==> src/rtl/sdram_burst_arbiter_pkg.sv <==
// Shared definitions for the SDRAM burst arbiter: FSM encoding and default geometry.
package sdram_burst_arbiter_pkg;

    typedef enum logic [1:0] {
        StIdle = 2'd0,
        StCmd  = 2'd1,
        StXfer = 2'd2,
        StDone = 2'd3
    } arb_state_e;

    localparam int unsigned DefNumReq   = 3;
    localparam int unsigned DefAddrW    = 20;
    localparam int unsigned DefDataW    = 32;
    localparam int unsigned DefBurstLen = 8;

endpackage

==> src/rtl/sdram_burst_arbiter_rr_pick.sv <==
// Combinational round-robin picker: first requester after i_last (wrapping) wins.
module rr_pick #(
    parameter int unsigned NUM_REQ = 3,
    parameter int unsigned IDX_W   = (NUM_REQ > 1) ? $clog2(NUM_REQ) : 1
) (
    input  logic [NUM_REQ-1:0] i_req,
    input  logic [IDX_W-1:0]   i_last,
    output logic [NUM_REQ-1:0] o_winner,
    output logic [IDX_W-1:0]   o_idx,
    output logic               o_found
);

    // Walk the ring starting one past the previous owner; first hit wins.
    always_comb begin
        logic [IDX_W-1:0] r_scan;
        o_winner = '0;
        o_idx    = '0;
        o_found  = 1'b0;
        r_scan   = i_last;
        for (int k = 0; k < int'(NUM_REQ); k++) begin
            r_scan = (r_scan == IDX_W'(NUM_REQ - 1)) ? '0 : r_scan + 1'b1;
            if (!o_found && i_req[r_scan]) begin
                o_found          = 1'b1;
                o_winner[r_scan] = 1'b1;
                o_idx            = r_scan;
            end
        end
    end

endmodule

==> src/rtl/sdram_burst_arbiter.sv <==
// Burst-granular round-robin arbiter sharing one SDRAM command port among requesters.
module sdram_burst_arbiter
    import sdram_burst_arbiter_pkg::*;
#(
    parameter int unsigned NUM_REQ   = DefNumReq,
    parameter int unsigned ADDR_W    = DefAddrW,
    parameter int unsigned DATA_W    = DefDataW,
    parameter int unsigned BURST_LEN = DefBurstLen
) (
    input  logic                      clk,
    input  logic                      rst,
    input  logic [NUM_REQ-1:0]        req,
    input  logic [NUM_REQ-1:0]        req_we,
    input  logic [NUM_REQ*ADDR_W-1:0] req_addr,
    input  logic [NUM_REQ*DATA_W-1:0] req_wdata,
    output logic [NUM_REQ-1:0]        grant,
    output logic [NUM_REQ-1:0]        wbeat,
    output logic [DATA_W-1:0]         rdata,
    output logic [NUM_REQ-1:0]        rvalid,
    output logic [NUM_REQ-1:0]        done,
    output logic                      mem_cmd_valid,
    input  logic                      mem_cmd_ready,
    output logic                      mem_cmd_we,
    output logic [ADDR_W-1:0]         mem_cmd_addr,
    output logic [DATA_W-1:0]         mem_wdata,
    input  logic                      mem_wdata_ready,
    input  logic [DATA_W-1:0]         mem_rdata,
    input  logic                      mem_rvalid,
    output logic                      err_stray
);

    localparam int unsigned IDX_W = (NUM_REQ > 1) ? $clog2(NUM_REQ) : 1;
    localparam int unsigned CNT_W = $clog2(BURST_LEN + 1);
    localparam logic [IDX_W-1:0] LastRst = IDX_W'(NUM_REQ - 1);
    localparam logic [CNT_W-1:0] CntLast = CNT_W'(BURST_LEN);

    arb_state_e         r_state, w_state_nxt;
    logic [NUM_REQ-1:0] r_grant, w_grant_nxt;
    logic [IDX_W-1:0]   r_idx, w_idx_nxt;
    logic [IDX_W-1:0]   r_last, w_last_nxt;
    logic [CNT_W-1:0]   r_cnt, w_cnt_nxt;
    logic               r_cmd_we, w_cmd_we_nxt;
    logic [ADDR_W-1:0]  r_cmd_addr, w_cmd_addr_nxt;
    logic               r_err;

    logic [NUM_REQ-1:0] w_pick_onehot;
    logic [IDX_W-1:0]   w_pick_idx;
    logic               w_pick_found;
    logic               w_pick_we;
    logic [ADDR_W-1:0]  w_pick_addr;
    logic               w_wr_xfer;
    logic               w_rd_xfer;
    logic               w_beat;
    logic               w_stray;
    logic [CNT_W-1:0]   w_cnt_inc;

    rr_pick #(
        .NUM_REQ (NUM_REQ),
        .IDX_W   (IDX_W)
    ) u_rr_pick (
        .i_req    (req),
        .i_last   (r_last),
        .o_winner (w_pick_onehot),
        .o_idx    (w_pick_idx),
        .o_found  (w_pick_found)
    );

    // Select the winner's command fields with constant slices.
    always_comb begin
        w_pick_we   = 1'b0;
        w_pick_addr = '0;
        for (int i = 0; i < int'(NUM_REQ); i++) begin
            if (w_pick_idx == IDX_W'(i)) begin
                w_pick_we   = req_we[i];
                w_pick_addr = req_addr[i*ADDR_W +: ADDR_W];
            end
        end
    end

    assign w_wr_xfer = (r_state == StXfer) && r_cmd_we;
    assign w_rd_xfer = (r_state == StXfer) && !r_cmd_we;
    assign w_beat    = (w_wr_xfer && mem_wdata_ready) || (w_rd_xfer && mem_rvalid);
    assign w_stray   = (mem_rvalid && !w_rd_xfer) || (mem_wdata_ready && !w_wr_xfer);
    assign w_cnt_inc = r_cnt + 1'b1;

    // Next-state logic: grant on IDLE, wait for command accept, count beats, pulse done.
    always_comb begin
        w_state_nxt    = r_state;
        w_grant_nxt    = r_grant;
        w_idx_nxt      = r_idx;
        w_last_nxt     = r_last;
        w_cnt_nxt      = r_cnt;
        w_cmd_we_nxt   = r_cmd_we;
        w_cmd_addr_nxt = r_cmd_addr;
        unique case (r_state)
            StIdle: begin
                if (w_pick_found) begin
                    w_grant_nxt    = w_pick_onehot;
                    w_idx_nxt      = w_pick_idx;
                    w_cmd_we_nxt   = w_pick_we;
                    w_cmd_addr_nxt = w_pick_addr;
                    w_state_nxt    = StCmd;
                end
            end
            StCmd: begin
                if (mem_cmd_ready) begin
                    w_cnt_nxt   = '0;
                    w_state_nxt = StXfer;
                end
            end
            StXfer: begin
                if (w_beat) begin
                    w_cnt_nxt = w_cnt_inc;
                    if (w_cnt_inc == CntLast) begin
                        w_state_nxt = StDone;
                    end
                end
            end
            StDone: begin
                w_last_nxt  = r_idx;
                w_grant_nxt = '0;
                w_state_nxt = StIdle;
            end
            default: w_state_nxt = StIdle;
        endcase
    end

    // State registers; reset aborts any burst without a done pulse.
    always_ff @(posedge clk or posedge rst) begin
        if (rst) begin
            r_state    <= StIdle;
            r_grant    <= '0;
            r_idx      <= '0;
            r_last     <= LastRst;
            r_cnt      <= '0;
            r_cmd_we   <= 1'b0;
            r_cmd_addr <= '0;
            r_err      <= 1'b0;
        end else begin
            r_state    <= w_state_nxt;
            r_grant    <= w_grant_nxt;
            r_idx      <= w_idx_nxt;
            r_last     <= w_last_nxt;
            r_cnt      <= w_cnt_nxt;
            r_cmd_we   <= w_cmd_we_nxt;
            r_cmd_addr <= w_cmd_addr_nxt;
            r_err      <= r_err | w_stray;
        end
    end

    // Owner-routed strobes and the write-data mux on the registered owner index.
    always_comb begin
        wbeat     = (w_wr_xfer && mem_wdata_ready) ? r_grant : '0;
        rvalid    = (w_rd_xfer && mem_rvalid) ? r_grant : '0;
        done      = (r_state == StDone) ? r_grant : '0;
        mem_wdata = '0;
        for (int i = 0; i < int'(NUM_REQ); i++) begin
            if (r_idx == IDX_W'(i)) begin
                mem_wdata = req_wdata[i*DATA_W +: DATA_W];
            end
        end
    end

    assign grant         = r_grant;
    assign rdata         = mem_rdata;
    assign mem_cmd_valid = (r_state == StCmd);
    assign mem_cmd_we    = r_cmd_we;
    assign mem_cmd_addr  = r_cmd_addr;
    assign err_stray     = r_err;

endmodule
==> config.mk <==
export PLATFORM = asap7
export DESIGN_NAME = sdram_burst_arbiter
export DESIGN_NICKNAME = d
export VERILOG_FILES = /design/src/rtl/sdram_burst_arbiter_pkg.sv /design/src/rtl/sdram_burst_arbiter_rr_pick.sv /design/src/rtl/sdram_burst_arbiter.sv
export SDC_FILE = /design/constraint.sdc
export NUM_CORES = 1
export LEC_CHECK = 0
export ABC_AREA = 1
export BUFFER_PORTS_ARGS = -buffer_cell BUFx4_ASAP7_75t_R
export CAP_MARGIN = 10
export CORE_ASPECT_RATIO = 1.25
export CORE_MARGIN = 0.75
export CORE_UTILIZATION = 42
export CORNER = TC
export CTS_CLUSTER_SIZE = 40
export DETAILED_ROUTE_END_ITERATION = 16
export GPL_TIMING_DRIVEN = 0
export PLACE_DENSITY_LB_ADDON = 0.1
export REMOVE_ABC_BUFFERS = 1
export SYNTH_ARGS = -nofsm -noshare
export SYNTH_HDL_FRONTEND = slang
export SYNTH_HIERARCHICAL = 1
export SYNTH_MINIMUM_KEEP_SIZE = 0
export SYNTH_SLANG_ARGS = --single-unit
==> constraint.sdc <==
# times in ps, capacitances in fF
create_clock -name clk -period 430 [get_ports clk]
set_input_delay 86 -clock clk [delete_from_list [all_inputs] [get_ports clk]]
set_output_delay 86 -clock clk [all_outputs]
set_load 0.5 [all_outputs]
==> asap7_excerpts/config.mk <==
# Some lines of asap7/config.mk
# A value set with ?= is a default, which the design's own settings replace.
export DONT_USE_CELLS          = *x1p*_ASAP7* *xp*_ASAP7*
export DONT_USE_CELLS          += SDF* ICG*
export MIN_ROUTING_LAYER       ?= M2
export MIN_CLK_ROUTING_LAYER   ?= M4
export MAX_ROUTING_LAYER       ?= M7
==> asap7_excerpts/tech.lef <==
# Some lines of asap7/lef/asap7_tech_1x_201209.lef
LAYER M2
  TYPE ROUTING ;
  DIRECTION HORIZONTAL ;
  WIDTH 0.018 ;
  PITCH 0.045 0.036 ;
END M2
LAYER M3
  TYPE ROUTING ;
  DIRECTION VERTICAL ;
  PITCH 0.036 ;
  WIDTH 0.018 ;
END M3
LAYER M4
  TYPE ROUTING ;
  DIRECTION HORIZONTAL ;
  PITCH 0.048 ;
  WIDTH 0.024 ;
END M4
LAYER M5
  TYPE ROUTING ;
  DIRECTION VERTICAL ;
  PITCH 0.048 ;
  WIDTH 0.024 ;
END M5
LAYER M6
  TYPE ROUTING ;
  DIRECTION HORIZONTAL ;
  PITCH 0.064 ;
  WIDTH 0.032 ;
END M6
LAYER M7
  TYPE ROUTING ;
  DIRECTION VERTICAL ;
  PITCH 0.064 ;
  WIDTH 0.032 ;
  TYPE ROUTING ;
  DIRECTION VERTICAL ;
END M7
# Some lines of asap7/lef/asap7sc7p5t_28_R_1x_220121a.lef
SITE asap7sc7p5t
  CLASS CORE ;
  SIZE 0.054 BY 0.270 ;
END asap7sc7p5t
==> asap7_excerpts/setRC.tcl <==
# Some lines of asap7/setRC.tcl
# kohm/um and fF/um, for estimates until the routed wires are extracted.
set_layer_rc -layer M2 -resistance 4.62311E-02 -capacitance 1.84542E-01
set_layer_rc -layer M3 -resistance 3.63251E-02 -capacitance 1.53955E-01
set_layer_rc -layer M4 -resistance 2.03083E-02 -capacitance 1.89434E-01
set_layer_rc -layer M5 -resistance 1.93005E-02 -capacitance 1.71593E-01
set_layer_rc -layer M6 -resistance 1.18619E-02 -capacitance 1.76146E-01
set_layer_rc -layer M7 -resistance 1.25311E-02 -capacitance 1.47030E-01
set_wire_rc -signal -resistance 3.23151E-02 -capacitance 1.73323E-01
set_wire_rc -clock -resistance 5.13971E-02 -capacitance 1.44549E-01
==> asap7_excerpts/cells.lib <==
/* Excerpt of the cell library that the flow read, with its values unchanged. It holds, for a
   selection of cell families, the type with the most instances after synthesis of run 1. Some cells
   of the worst setup path after synthesis of run 1 are included. Delay tables are given for some
   arcs of that path, cut to the rows and columns near its slews and loads. Units and nominal
   conditions, the same in each file, are given once. Everything else is left out. */
/* asap7/lib/NLDM/asap7sc7p5t_AO_RVT_TT_nldm_211120.lib.gz */
library (asap7sc7p5t_AO_RVT_TT_nldm_211120) {
  delay_model : table_lookup;
  capacitive_load_unit (1,ff);
  leakage_power_unit : "1pW";
  time_unit : "1ps";
  voltage_unit : "1V";
  nom_temperature : 25;
  nom_voltage : 0.7;
  operating_conditions (PVT_0P7V_25C) {
    process : 1;
    temperature : 25;
    voltage : 0.7;
  }
  lu_table_template (delay_template_7x7_x1) {
    variable_1 : input_net_transition;
    variable_2 : total_output_net_capacitance;
  }
  cell (AOI21x1_ASAP7_75t_R) {
    area : 0.11664;
    pin (Y) {
      direction : output;
      function : "(!A1 * !B) + (!A2 * !B)";
      max_capacitance : 23.04;
      timing () {
        related_pin : "A2";
        timing_sense : negative_unate;
        timing_type : combinational;
        cell_rise (delay_template_7x7_x1) {
          index_1 ("10, 20");
          index_2 ("1.44, 2.88");
          values ( \
            "14.4887, 20.0967", \
            "17.1697, 22.8172" \
          );
        }
      }
    }
    pin (A1) {
      direction : input;
      capacitance : 1.11252;
    }
    pin (A2) {
      direction : input;
      capacitance : 0.963289;
    }
    pin (B) {
      direction : input;
      capacitance : 1.13437;
    }
  }
}
/* asap7/lib/NLDM/asap7sc7p5t_INVBUF_RVT_TT_nldm_220122.lib.gz */
library (asap7sc7p5t_INVBUF_RVT_TT_nldm_211120) {
  lu_table_template (delay_template_7x7_x1) {
    variable_1 : input_net_transition;
    variable_2 : total_output_net_capacitance;
  }
  cell (BUFx2_ASAP7_75t_R) {
    area : 0.0729;
    leakage_power () {
      value : 136.426;
    }
    pin (Y) {
      direction : output;
      function : "A";
      max_capacitance : 92.16;
      timing () {
        related_pin : "A";
        timing_sense : positive_unate;
        timing_type : combinational;
        cell_rise (delay_template_7x7_x1) {
          index_1 ("10, 20");
          index_2 ("1.44, 2.88, 5.76, 11.52");
          values ( \
            "18.9382, 22.2233, 28.3809, 39.8884", \
            "22.2077, 25.515, 31.5351, 43.0399" \
          );
        }
      }
    }
    pin (A) {
      direction : input;
      capacitance : 0.534279;
    }
  }
  cell (INVx1_ASAP7_75t_R) {
    area : 0.04374;
    leakage_power () {
      value : 51.1588;
    }
    pin (Y) {
      direction : output;
      function : "!A";
      max_capacitance : 46.08;
    }
    pin (A) {
      direction : input;
      capacitance : 0.619928;
    }
  }
  cell (INVx2_ASAP7_75t_R) {
    area : 0.05832;
    pin (Y) {
      direction : output;
      function : "!A";
      max_capacitance : 92.16;
      timing () {
        related_pin : "A";
        timing_sense : negative_unate;
        timing_type : combinational;
        cell_fall (delay_template_7x7_x1) {
          index_1 ("10, 20, 40");
          index_2 ("1.44, 2.88");
          values ( \
            "7.30973, 9.83937", \
            "9.59509, 12.9774", \
            "12.5998, 17.2747" \
          );
        }
      }
    }
    pin (A) {
      direction : input;
      capacitance : 1.19281;
    }
  }
}
/* asap7/lib/NLDM/asap7sc7p5t_OA_RVT_TT_nldm_211120.lib.gz */
library (asap7sc7p5t_OA_RVT_TT_nldm_211120) {
  lu_table_template (delay_template_7x7_x1) {
    variable_1 : input_net_transition;
    variable_2 : total_output_net_capacitance;
  }
  cell (OA21x2_ASAP7_75t_R) {
    area : 0.10206;
    pin (Y) {
      direction : output;
      function : "(A1 * B) + (A2 * B)";
      max_capacitance : 92.16;
      timing () {
        related_pin : "A2";
        timing_sense : positive_unate;
        timing_type : combinational;
        cell_rise (delay_template_7x7_x1) {
          index_1 ("10, 20");
          index_2 ("1.44, 2.88, 5.76");
          values ( \
            "21.9589, 25.6327, 31.9927", \
            "25.0815, 28.7889, 35.1427" \
          );
        }
      }
    }
    pin (A1) {
      direction : input;
      capacitance : 0.554684;
    }
    pin (A2) {
      direction : input;
      capacitance : 0.584891;
    }
    pin (B) {
      direction : input;
      capacitance : 0.572654;
    }
  }
}
/* asap7/lib/NLDM/asap7sc7p5t_SEQ_RVT_TT_nldm_220123.lib */
library (asap7sc7p5t_SEQ_RVT_TT_nldm_220123) {
  cell (DFFASRHQNx1_ASAP7_75t_R) {
    area : 0.37908;
    leakage_power () {
      value : 288.555;
    }
    pin (QN) {
      direction : output;
      function : "IQN";
      max_capacitance : 46.08;
    }
    pin (CLK) {
      direction : input;
      capacitance : 0.462899;
    }
    pin (D) {
      direction : input;
      capacitance : 0.561679;
    }
    pin (RESETN) {
      direction : input;
      capacitance : 0.73979;
    }
    pin (SETN) {
      direction : input;
      capacitance : 1.07945;
    }
    ff (IQN,IQNN) {
      clear : "!SETN";
      clocked_on : "CLK";
      next_state : "!D";
      preset : "!RESETN";
    }
  }
}
/* asap7/lib/NLDM/asap7sc7p5t_SIMPLE_RVT_TT_nldm_211120.lib.gz */
library (asap7sc7p5t_SIMPLE_RVT_TT_nldm_211120) {
  lu_table_template (delay_template_7x7_x1) {
    variable_1 : input_net_transition;
    variable_2 : total_output_net_capacitance;
  }
  cell (AND2x2_ASAP7_75t_R) {
    area : 0.08748;
    pin (Y) {
      direction : output;
      function : "(A * B)";
      max_capacitance : 92.16;
      timing () {
        related_pin : "B";
        timing_sense : positive_unate;
        timing_type : combinational;
        cell_rise (delay_template_7x7_x1) {
          index_1 ("5, 10, 20, 40");
          index_2 ("1.44, 2.88");
          values ( \
            "19.3874, 22.9997", \
            "21.042, 24.6474", \
            "24.0901, 27.6689", \
            "29.1856, 32.8519" \
          );
        }
      }
    }
    pin (A) {
      direction : input;
      capacitance : 0.483326;
    }
    pin (B) {
      direction : input;
      capacitance : 0.526322;
    }
  }
  cell (NAND2x2_ASAP7_75t_R) {
    area : 0.1458;
    pin (Y) {
      direction : output;
      function : "(!A) + (!B)";
      max_capacitance : 92.16;
      timing () {
        related_pin : "B";
        timing_sense : negative_unate;
        timing_type : combinational;
        cell_rise (delay_template_7x7_x1) {
          index_1 ("20, 40");
          index_2 ("2.88, 5.76");
          values ( \
            "16.9193, 22.8014", \
            "22.6464, 30.0821" \
          );
        }
      }
    }
    pin (A) {
      direction : input;
      capacitance : 1.92205;
    }
    pin (B) {
      direction : input;
      capacitance : 2.03952;
    }
  }
  cell (NOR2x2_ASAP7_75t_R) {
    area : 0.1458;
    pin (Y) {
      direction : output;
      function : "(!A * !B)";
      max_capacitance : 92.16;
      timing () {
        related_pin : "A";
        timing_sense : negative_unate;
        timing_type : combinational;
        cell_fall (delay_template_7x7_x1) {
          index_1 ("40, 80");
          index_2 ("2.88, 5.76, 11.52, 23.04");
          values ( \
            "21.9103, 27.9938, 37.7915, 56.8479", \
            "29.2631, 37.7358, 50.7992, 71.1425" \
          );
        }
      }
    }
    pin (A) {
      direction : input;
      capacitance : 1.93079;
    }
    pin (B) {
      direction : input;
      capacitance : 2.05083;
    }
  }
}
The excerpt's cells in the synthesized netlist of run 1
- instances and area (cell ; number ; area (um^2)):
    BUFx2 ; 54 ; 3.937
    INVx1 ; 44 ; 1.925
    DFFASRHQNx1 ; 35 ; 13.268
    OA21x2 ; 24 ; 2.449
    AOI21x1 ; 15 ; 1.750
    NOR2x2 ; 7 ; 1.021
    NAND2x2 ; 5 ; 0.729
    AND2x2 ; 5 ; 0.437
    INVx2 ; 1 ; 0.058
    other types (21) ; 202 ; 22.147
    total ; 392 ; 47.720

Worst setup path after synthesis of run 1, arc by arc
OpenSTA, ideal clock, no wires.
- path kind: reg2reg
- launch clock arrival: 0.0 ps
- arcs (cell ; arc ; transitions ; input transition (ps) ; output load (fF) ; arc delay (ps)):
    DFFASRHQNx1 ; CLK->QN ; rise->fall ; 0.0 ; 1.62 ; 57.5
    INVx1 ; A->Y ; fall->rise ; 29.1 ; 5.07 ; 33.1
    NOR2x2 ; A->Y ; rise->fall ; 48.9 ; 6.80 ; 32.1
    NAND2x2 ; B->Y ; fall->rise ; 36.0 ; 3.11 ; 22.1
    INVx2 ; A->Y ; rise->fall ; 24.3 ; 1.13 ; 9.5
    AOI21x1 ; B->Y ; fall->rise ; 9.7 ; 2.05 ; 17.0
    NOR2x2 ; B->Y ; rise->fall ; 25.3 ; 1.92 ; 13.9
    AOI21x1 ; A2->Y ; fall->rise ; 18.3 ; 1.92 ; 18.6
    NAND2x2 ; A->Y ; rise->fall ; 26.4 ; 2.70 ; 13.7
    INVx1 ; A->Y ; fall->rise ; 17.6 ; 1.54 ; 14.8
    AND2x2 ; B->Y ; rise->rise ; 18.0 ; 1.47 ; 23.6
    BUFx2 ; A->Y ; rise->rise ; 12.6 ; 3.97 ; 25.4
    AO22x1 ; B1->Y ; rise->rise ; 21.3 ; 0.58 ; 23.4
    OA21x2 ; A2->Y ; rise->rise ; 11.8 ; 0.56 ; 20.3
- arrival time: 324.9 ps
- data required time: 411.2 ps
- setup slack: 86.4 ps

==> results of run 1 <==
## cell families after synthesis
group                  after synthesis  synth area share, %
AO/OA/AOI/OAI                      124                30.61
buffers and inverters              112                15.80
flip-flops                          35                27.80
other                                1              0.09166
AND/OR/NAND/NOR                    120                25.70
## cell type report
type                    instances  area share [%]
tie cells                      35           2.109
clock buffers                   8           1.286
inverters                      49           3.254
multi-input cells             244           37.36
well taps                      86           3.455
flip-flops and latches         35           18.28
repair buffers                241           34.13
repair inverters                1          0.1205
## layout by cell type (no fill, tap or decap), drive strengths merged
| cell | instances |
|---|---|
| BUF | 249 |
| INV | 50 |
| NAND2 | 39 |
| DFFASRHQN | 35 |
| TIEHI | 35 |
| AND3 | 33 |
| AO221 | 32 |
| AO21 | 27 |
| NOR2 | 26 |
| AO22 | 24 |
| OA21 | 24 |
| AOI21 | 15 |
| NAND3 | 8 |
| AND2 | 7 |
| OR3 | 5 |
| OAI21 | 2 |
| NOR3 | 1 |
| OR5 | 1 |
## synth_stat cells, drive strengths merged
library cell / instances / area, µm²
AND2: 7 / 0.7290
DFFASRHQN: 35 / 13.27
TIEHI: 1 / 0.04374
AOI21: 15 / 1.750
AO22: 24 / 3.149
NOR2: 26 / 2.683
OAI21: 2 / 0.2333
AND3: 33 / 2.887
OR3: 5 / 0.4374
NAND2: 39 / 3.703
NAND3: 8 / 1.545
OA21: 24 / 2.449
AO221: 32 / 4.666
BUF: 63 / 5.220
NOR3: 1 / 0.1604
AO21: 27 / 2.362
INV: 49 / 2.318
OR5: 1 / 0.1166
## critical path, stage by stage, from the launching register on
cell and delay (ps):
DFFASRHQNx1 71, INVx2 44, NOR2x2 38, NAND2x2 25, INVx2 10, AOI21x1 18
NOR2x2 15, AOI21x1 19, NAND2x2 16, INVx1 22, AND2x2 47, AO22x1 31
OA21x2 21
## routing by layer
layer  vias to the layer above  share of wire (%)
M1                        1727                  -
M4                         117                 17
M3                         382                 41
M7                           -                  0
M5                          36                5.2
M2                        2283                 34
M6                           6                2.4
## report_power, final
group,total (mW),switching [mW],internal [mW]
combinational,0.713,0.321,0.392
sequential,0.217,0.0497,0.168
clock,0.0703,0.0316,0.0387
total,1.00,0.403,0.598
## flip-flops by register name (all words and copies together), names as in the netlist
signal,count
r_last,2
grant,3
err_stray,1
r_cnt,4
mem_cmd_addr,20
r_idx,2
mem_cmd_we,1
r_state,2
## final timing paths
check	from	to	slack [ps]	cells after the start
max	r_last[1]	mem_cmd_we	29	12
min	rst	mem_cmd_addr[9]	58	2
max reg2reg	r_last[1]	mem_cmd_we	29	12
min reg2reg	mem_cmd_addr[5]	mem_cmd_addr[5]	71	2
max in group asynchronous	rst	mem_cmd_addr[14]	268	4
min in group clk	mem_cmd_addr[5]	mem_cmd_addr[5]	71	2
## metrics by stage
step | instance area [µm²] | hold slack [ps] | TNS (ps) | worst slack (ps) | cells
3_3_place_gp | 70.28 | 70.86 | -2514 | -72.20 | 682
5_1_grt | 72.58 | 58.47 | 0 | 10.41 | 699
3_5_place_dp | 70.28 | 70.63 | -2526 | -68.50 | 682
6_report | 72.58 | 58.47 | 0 | 28.61 | 699
2_1_floorplan | 43.99 | 68.96 | 0 | 17.81 | 363
4_1_cts | 71.98 | 70.82 | 0 | 9.573 | 696
## what timing repair did
item	CTS	global route
endpoints found under the setup margin	53	21
gates cloned	0	1
hold buffers	0	0
resized for setup	3	5
setup buffers	6	0
==> flow_summary.toml, run 1 <==
[timing]
hold_viol = 0
clock.fmax_mhz = 2491
fin_crit_sh_pct = 93.35
slew_headroom_pct = 66.80
fin_skew_ps = 3.503
rsz0062_at_grt = "false"
setup_viol = 0
post-route-min-period_ps = 401.4
drv_slew = 0
tightest_slew_ps = 106.2

[die]
die_y_um = 13.42
num_io_pins = 298
dieArea_um2 = 148.0
core.rowCount = 43
start_util_pct = 43.25
die_x_um = 11.03
core-area_um2 = 110.3

[clock_tree]
ctsLongestPathBuffers = 2
cts_root_buffer = "BUFx4"
clkSinkCount = 35
cts_made_buffers = 5
cts_tree = "done"
clk_pin_slew_ps = 22
clk_latency_ps = 55
htreeDepth = 2

[critical_path]
crit_required_ps = 468
path_max_fanout = 21
cp-start-kind = "flop"
arrival_ps = 439
end_kind = "flop"
crit_type = "reg -> reg"

[global_route]
grt-ovfl-total = 0
grt_pass1_wl_mm = 2.235
grt_pass1_vias = 4437
m3_usage_pct = 20.14
use_m2_pct = 25.88
track_usage_pct = 11.74
busiest_layer = "M2"
use_m4_pct = 7.199
grt_max_degree = 43

[run_status]
status = "finished clean"

[finish]
utilization_pct = 65.78
drive_gt1_share_pct = 49.92
synthToLayoutAreaGrowth_pct = 52.09
nets = 811
multi_input_area_um2 = 27.12
diodes = 0
seq_area_um2 = 13.27
fill_cells = 628

[run]
cap_violations = 0

[power]
leakagePower_nw = 58.44
p_total_mw = 1.001
powerDensity_nw_per_um2 = 13790
ir_drop_v = 0.005446

[route]
route.detailed.drc = 0
drt-vias-per-instance = 6.511
wl_per_cell_um = 2.116
wl_m3_um = 607
m4_length_um = 251
wl_m2_um = 508
antenna_left = 0
first_pass_iters = 4
routed_wl_mm = 1.479
vias = 4551
drtIter0Drc = 100

[placed_design]
place_congestion = 0.5582
io_buffers = 233
dpl.hpwl_mm = 1.170

[yosys]
synth_cell_types = 30
synthCells = 392
ys_seq_area_share_pct = 27.80
avgSynthCellArea_um2 = 0.1217
ys_warn_count = 33
ys_ff_latch = 35
syn-cell-area_um2 = 47.72

[hold_path]
hold_path_class = "in -> async"
Power figures use the tool's default switching activity.
==> inputs of run 2 (changes only) <==
--- a/config.mk
+++ b/config.mk
@@ -10,8 +10,9 @@
 export CAP_MARGIN = 10
 export CORE_ASPECT_RATIO = 1.25
 export CORE_MARGIN = 0.75
-export CORE_UTILIZATION = 42
+export CORE_UTILIZATION = 40
 export CORNER = TC
+export CTS_BUF_LIST = BUFx4_ASAP7_75t_R
 export CTS_CLUSTER_SIZE = 40
 export DETAILED_ROUTE_END_ITERATION = 16
 export GPL_TIMING_DRIVEN = 0
==> flow_summary.toml, run 2 (synthesis results as in run 1) <==
[global_route]
grt_pass1_wl_mm = 2.171
grt_pass1_vias = 4390
grt_max_degree = 43
track_usage_pct = 10.89
grt-ovfl-total = 0

[power]
leakagePower_nw = 58.13
ir_drop_v = 0.003428
p_total_uw = 990.8
powerDensity_nw_per_um2 = 13670

[route]
drt-vias-per-instance = 6.516
wl_m2_um = 489
antenna_left = 0
wl_per_cell_um = 2.053
first_pass_iters = 4
wl_m3_um = 582
vias = 4574
route.detailed.drc = 0
m4_length_um = 258
routed_wl_mm = 1.441
drtIter0Drc = 52

[die]
start_util_pct = 40.41
num_io_pins = 298
die_x_um = 11.27
core.rowCount = 45
core-area_um2 = 118.1
dieArea_um2 = 154.5
die_y_um = 13.71

[timing]
fin_crit_sh_pct = 96.75
clock.fmax_mhz = 2404
slew_headroom_pct = 67.68
hold_viol = 0
drv_slew = 0
setup_ws_ps = 13.96
setup_viol = 0
fin_skew_ps = 2.909
tightest_slew_ps = 103.4
post-route-min-period_ps = 416.0
rsz0062_at_grt = "false"
holdWs_ps = 46.97

[critical_path]
r2r_setup_slack_ps = 14
r2r_start = "r_last[1]"
path_max_fanout = 42
arrival_ps = 455
critPathLaunch = "r_last[1]"
crit_type = "reg -> reg"
cp-start-kind = "flop"
ff2ff_path_depth = 9
crit_required_ps = 469
end_kind = "flop"
cp-endpoint = "mem_cmd_addr[11]"
rr_endpoint = "mem_cmd_addr[11]"

[finish]
utilization_pct = 61.38
multi_input_area_um2 = 27.10
final_common_cell = "BUFx4"
drive_gt1_share_pct = 49.67
nets = 810
layout_common_cells = "BUFx4 (240), INVx1 (43), DFFASRHQNx1 (35), TIEHIx1 (35), NAND2x1 (34)"
fill_cells = 642
synthToLayoutAreaGrowth_pct = 51.91
largest_reg_flops = 20
diodes = 0
seq_area_um2 = 13.27

[clock_tree]
clkSinkCount = 35
cts_tree = "done"
cts_root_buffer = "BUFx4"
htreeDepth = 2
ctsHoldBuffers = 0
clk_pin_slew_ps = 21
ctsLongestPathBuffers = 2
clk_latency_ps = 55
cts_made_buffers = 5

[placed_design]
dpl.hpwl_mm = 1.138
pre_cts_ws_ps = -68.37
io_buffers = 233
place_congestion = 0.5640

[run]
cap_violations = 0

[hold_path]
hold_path_class = "in -> async"

[run_status]
status = "finished clean"
run 2: timing repair:
action,in CTS,in global routing
setup buffers,6,0
resized for setup,3,4
setup endpoints to repair,53,21
run 2: critical path, stage by stage (launching register included):
cell,delay (ps)
DFFASRHQNx1,70
INVx2,44
NOR2x2,38
NAND2x2,25
NAND3x2,20
OR3x1,37
AND3x1,50
INVx6,49
AO21x1,29
OA21x2,22
run 2: where the power goes:
group	internal [mW]	switching, mW	total (mW)
logic	0.392	0.321	0.712
clock network	0.0298	0.0315	0.0612
registers	0.168	0.0495	0.217
total	0.589	0.402	0.991
run 2: how the worst min path moves through the flow:
| stage | endpoint | slack [ps] | cells past startpoint |
|---|---|---|---|
| 6_report | mem_cmd_addr[8] | 47 | 2 |
| 3_3_place_gp | mem_cmd_addr[11] | 71 | 2 |
| 4_1_cts | mem_cmd_addr[17] | 71 | 2 |
| 5_1_grt | err_stray | 47 | 2 |
| 2_1_floorplan | mem_cmd_addr[0] | 69 | 2 |
| 3_5_place_dp | mem_cmd_addr[7] | 71 | 2 |
run 2: final cells by class:
type,instances,share of cell area (%)
multi-input combinational,244,37.39
inverter,49,3.258
clock inverter,1,0.08045
timing repair buffer,241,34.25
clock buffer,7,0.9855
tie,35,2.112
sequential,35,18.30
tap,90,3.620
run 2: through the flow:
| step | cell area (µm²) | std cells | TNS [ps] |
|---|---|---|---|
| after detailed placement | 70.39 | 686 | -2630 |
| after CTS | 71.94 | 700 | 0 |
| after floorplan | 43.99 | 363 | 0 |
| after global placement | 70.39 | 686 | -2560 |
| after global routing | 72.49 | 702 | 0 |
| final | 72.49 | 702 | 0 |
run 2: per-layer routing:
| metal | global-route usage (%) | vias to the layer above |
|---|---|---|
| M7 | 0 | - |
| M6 | 3.129 | 4 |
| M5 | 3.101 | 36 |
| M4 | 6.350 | 122 |
| M3 | 19.18 | 362 |
| M2 | 23.51 | 2325 |
| M1 | - | 1725 |
==> inputs of run 3 (changes only) <==
--- a/config.mk
+++ b/config.mk
@@ -15,7 +15,6 @@
 export CTS_BUF_LIST = BUFx4_ASAP7_75t_R
 export CTS_CLUSTER_SIZE = 40
 export DETAILED_ROUTE_END_ITERATION = 16
-export GPL_TIMING_DRIVEN = 0
 export PLACE_DENSITY_LB_ADDON = 0.1
 export REMOVE_ABC_BUFFERS = 1
 export SYNTH_ARGS = -nofsm -noshare
==> flow_summary.toml, run 3 (synthesis results as in run 1) <==
[timing]
tns_ps = 0
hold_viol = 0
slew_headroom_pct = 40.29
clock.fmax_mhz = 2507
setup_viol = 0
fin_crit_sh_pct = 92.78
holdWs_ps = 69.40
tightest_slew_ps = 191.1
fin_skew_ps = 4.312
drv_slew = 0
post-route-min-period_ps = 398.9
rsz0062_at_grt = "false"

[critical_path]
cp.depth = 12
path_max_fanout = 21
cpLargestDelayFamily = "simple AND/OR/NAND/NOR gates"
rr_endpoint = "mem_cmd_addr[19]"
r2r_setup_slack_ps = 31
critPathBufInv = 3
crit_type = "reg -> reg"
cp-start-kind = "flop"
ff2ff_path_depth = 12
critPathSlowestCell = "DFFASRHQNx1"
crit_chain = "INVx1 > BUFx3 > NOR2x2 > AOI21x1 > NAND2x2 > NOR2x2 > NAND3x1 > NAND2x2 > INVx1 > NOR2x1 > AO22x1 > OA21x2"
end_kind = "flop"
critPathLaunch = "r_last[1]"
arrival_ps = 438
cp-endpoint = "mem_cmd_addr[19]"
crit_required_ps = 469
r2r_start = "r_last[1]"
max_stage_delay_ps = 65

[power]
ir_drop_v = 0.003645
powerDensity_nw_per_um2 = 13660
leakagePower_nw = 56.89

[die]
die_x_um = 11.27
core-area_um2 = 118.1
num_io_pins = 298
core.rowCount = 45
dieArea_um2 = 154.5
start_util_pct = 40.41
die_y_um = 13.71

[global_route]
grt-ovfl-total = 0
grt_pass1_wl_mm = 2.214
track_usage_pct = 11.18
grt_pass1_vias = 4491
grt_max_degree = 43

[route]
route.detailed.drc = 0
first_pass_iters = 4
drt-vias-per-instance = 6.387
drtIter0Drc = 110
antenna_left = 0
routed_wl_mm = 1.456
m4_length_um = 277
wl_m2_um = 465
vias = 4471
wl_m3_um = 601
wl_per_cell_um = 2.080

[placed_design]
place_congestion = 0.5609
io_buffers = 233
dpl.hpwl_mm = 1.187
placed_area_um2 = 70.92

[clock_tree]
ctsLongestPathBuffers = 2
cts_tree = "done"
clkSinkCount = 35
ctsHoldBuffers = 0
clk_pin_slew_ps = 22
cts_setup_buffers = 0
cts_made_buffers = 5
cts_resized = 0
clk_latency_ps = 56
htreeDepth = 2
cts_root_buffer = "BUFx4"

[finish]
drive_gt1_share_pct = 48.69
final_area_um2 = 71.69
nets = 808
final_common_cell = "BUFx4"
synthToLayoutAreaGrowth_pct = 50.23
diodes = 0
largest_reg_flops = 20
layout_common_cells = "BUFx4 (240), INVx1 (44), DFFASRHQNx1 (35), TIEHIx1 (35), NAND2x1 (34)"

[hold_path]
hold_path_class = "in -> async"

[run_status]
status = "finished clean"

[run]
cap_violations = 0
-- run 3: cell count changes in the layout (fill, tap and decap cells not counted), moves of 2 or more --
cell,previous run,this run
BUFx6f,2,0
NOR2x1,15,19
BUFx3,4,6
BUFx10,2,0
NOR2x2,11,7
-- run 3: layer usage --
metal	vias to the layer above	GRT usage [%]
M4	116	7.067
M5	36	3.127
M6	4	3.129
M1	1721	-
M3	380	19.95
M2	2214	23.36
M7	-	0
-- run 3: metrics by stage --
stage	cells	util (%)	setup slack (ps)	total power [mW]
2_1_floorplan	363	-	17.81	0.6759
3_3_place_gp	692	60.05	40.19	0.9187
3_5_place_dp	692	60.05	33.63	0.9256
4_1_cts	700	60.70	30.95	0.9867
5_1_grt	700	60.70	12.46	1.025
6_report	700	60.70	31.06	0.9793
-- run 3: worst register-to-register path, stage delays in order (launching register included) --
cell and delay [ps]:
DFFASRHQNx1 65, INVx1 25, BUFx3 39, NOR2x2 24
AOI21x1 21, NAND2x2 14, NOR2x2 15, NAND3x1 16
NAND2x2 18, INVx1 15, NOR2x1 61, AO22x1 50
OA21x2 22
-- run 3: area by class of cell --
class	count	area [µm²]
inverter	49	2.318
tie	35	1.531
clock buffer	7	0.7144
sequential	35	13.27
multi-input combinational	244	26.87
fill	652	46.41
tap	90	2.624
clock inverter	1	0.05832
timing repair buffer	239	24.30
-- run 3: how the worst min path moves through the flow --
| stage | from | endpoint | slack, ps | depth (start not counted) |
|---|---|---|---|---|
| after floorplan | mem_cmd_addr[0] | mem_cmd_addr[0] | 69 | 2 |
| after global placement | mem_cmd_addr[15] | mem_cmd_addr[15] | 71 | 2 |
| after detailed placement | mem_cmd_addr[2] | mem_cmd_addr[2] | 70 | 2 |
| after CTS | mem_cmd_addr[2] | mem_cmd_addr[2] | 70 | 2 |
| after global routing | req_addr[32] | mem_cmd_addr[12] | 72 | 3 |
| final | rst | mem_cmd_addr[12] | 69 | 2 |
-- run 3: power by group --
part,switching [mW],total (mW),internal (mW)
Clock,0.0311,0.0609,0.0297
Sequential,0.0490,0.217,0.168
Combinational,0.314,0.702,0.387
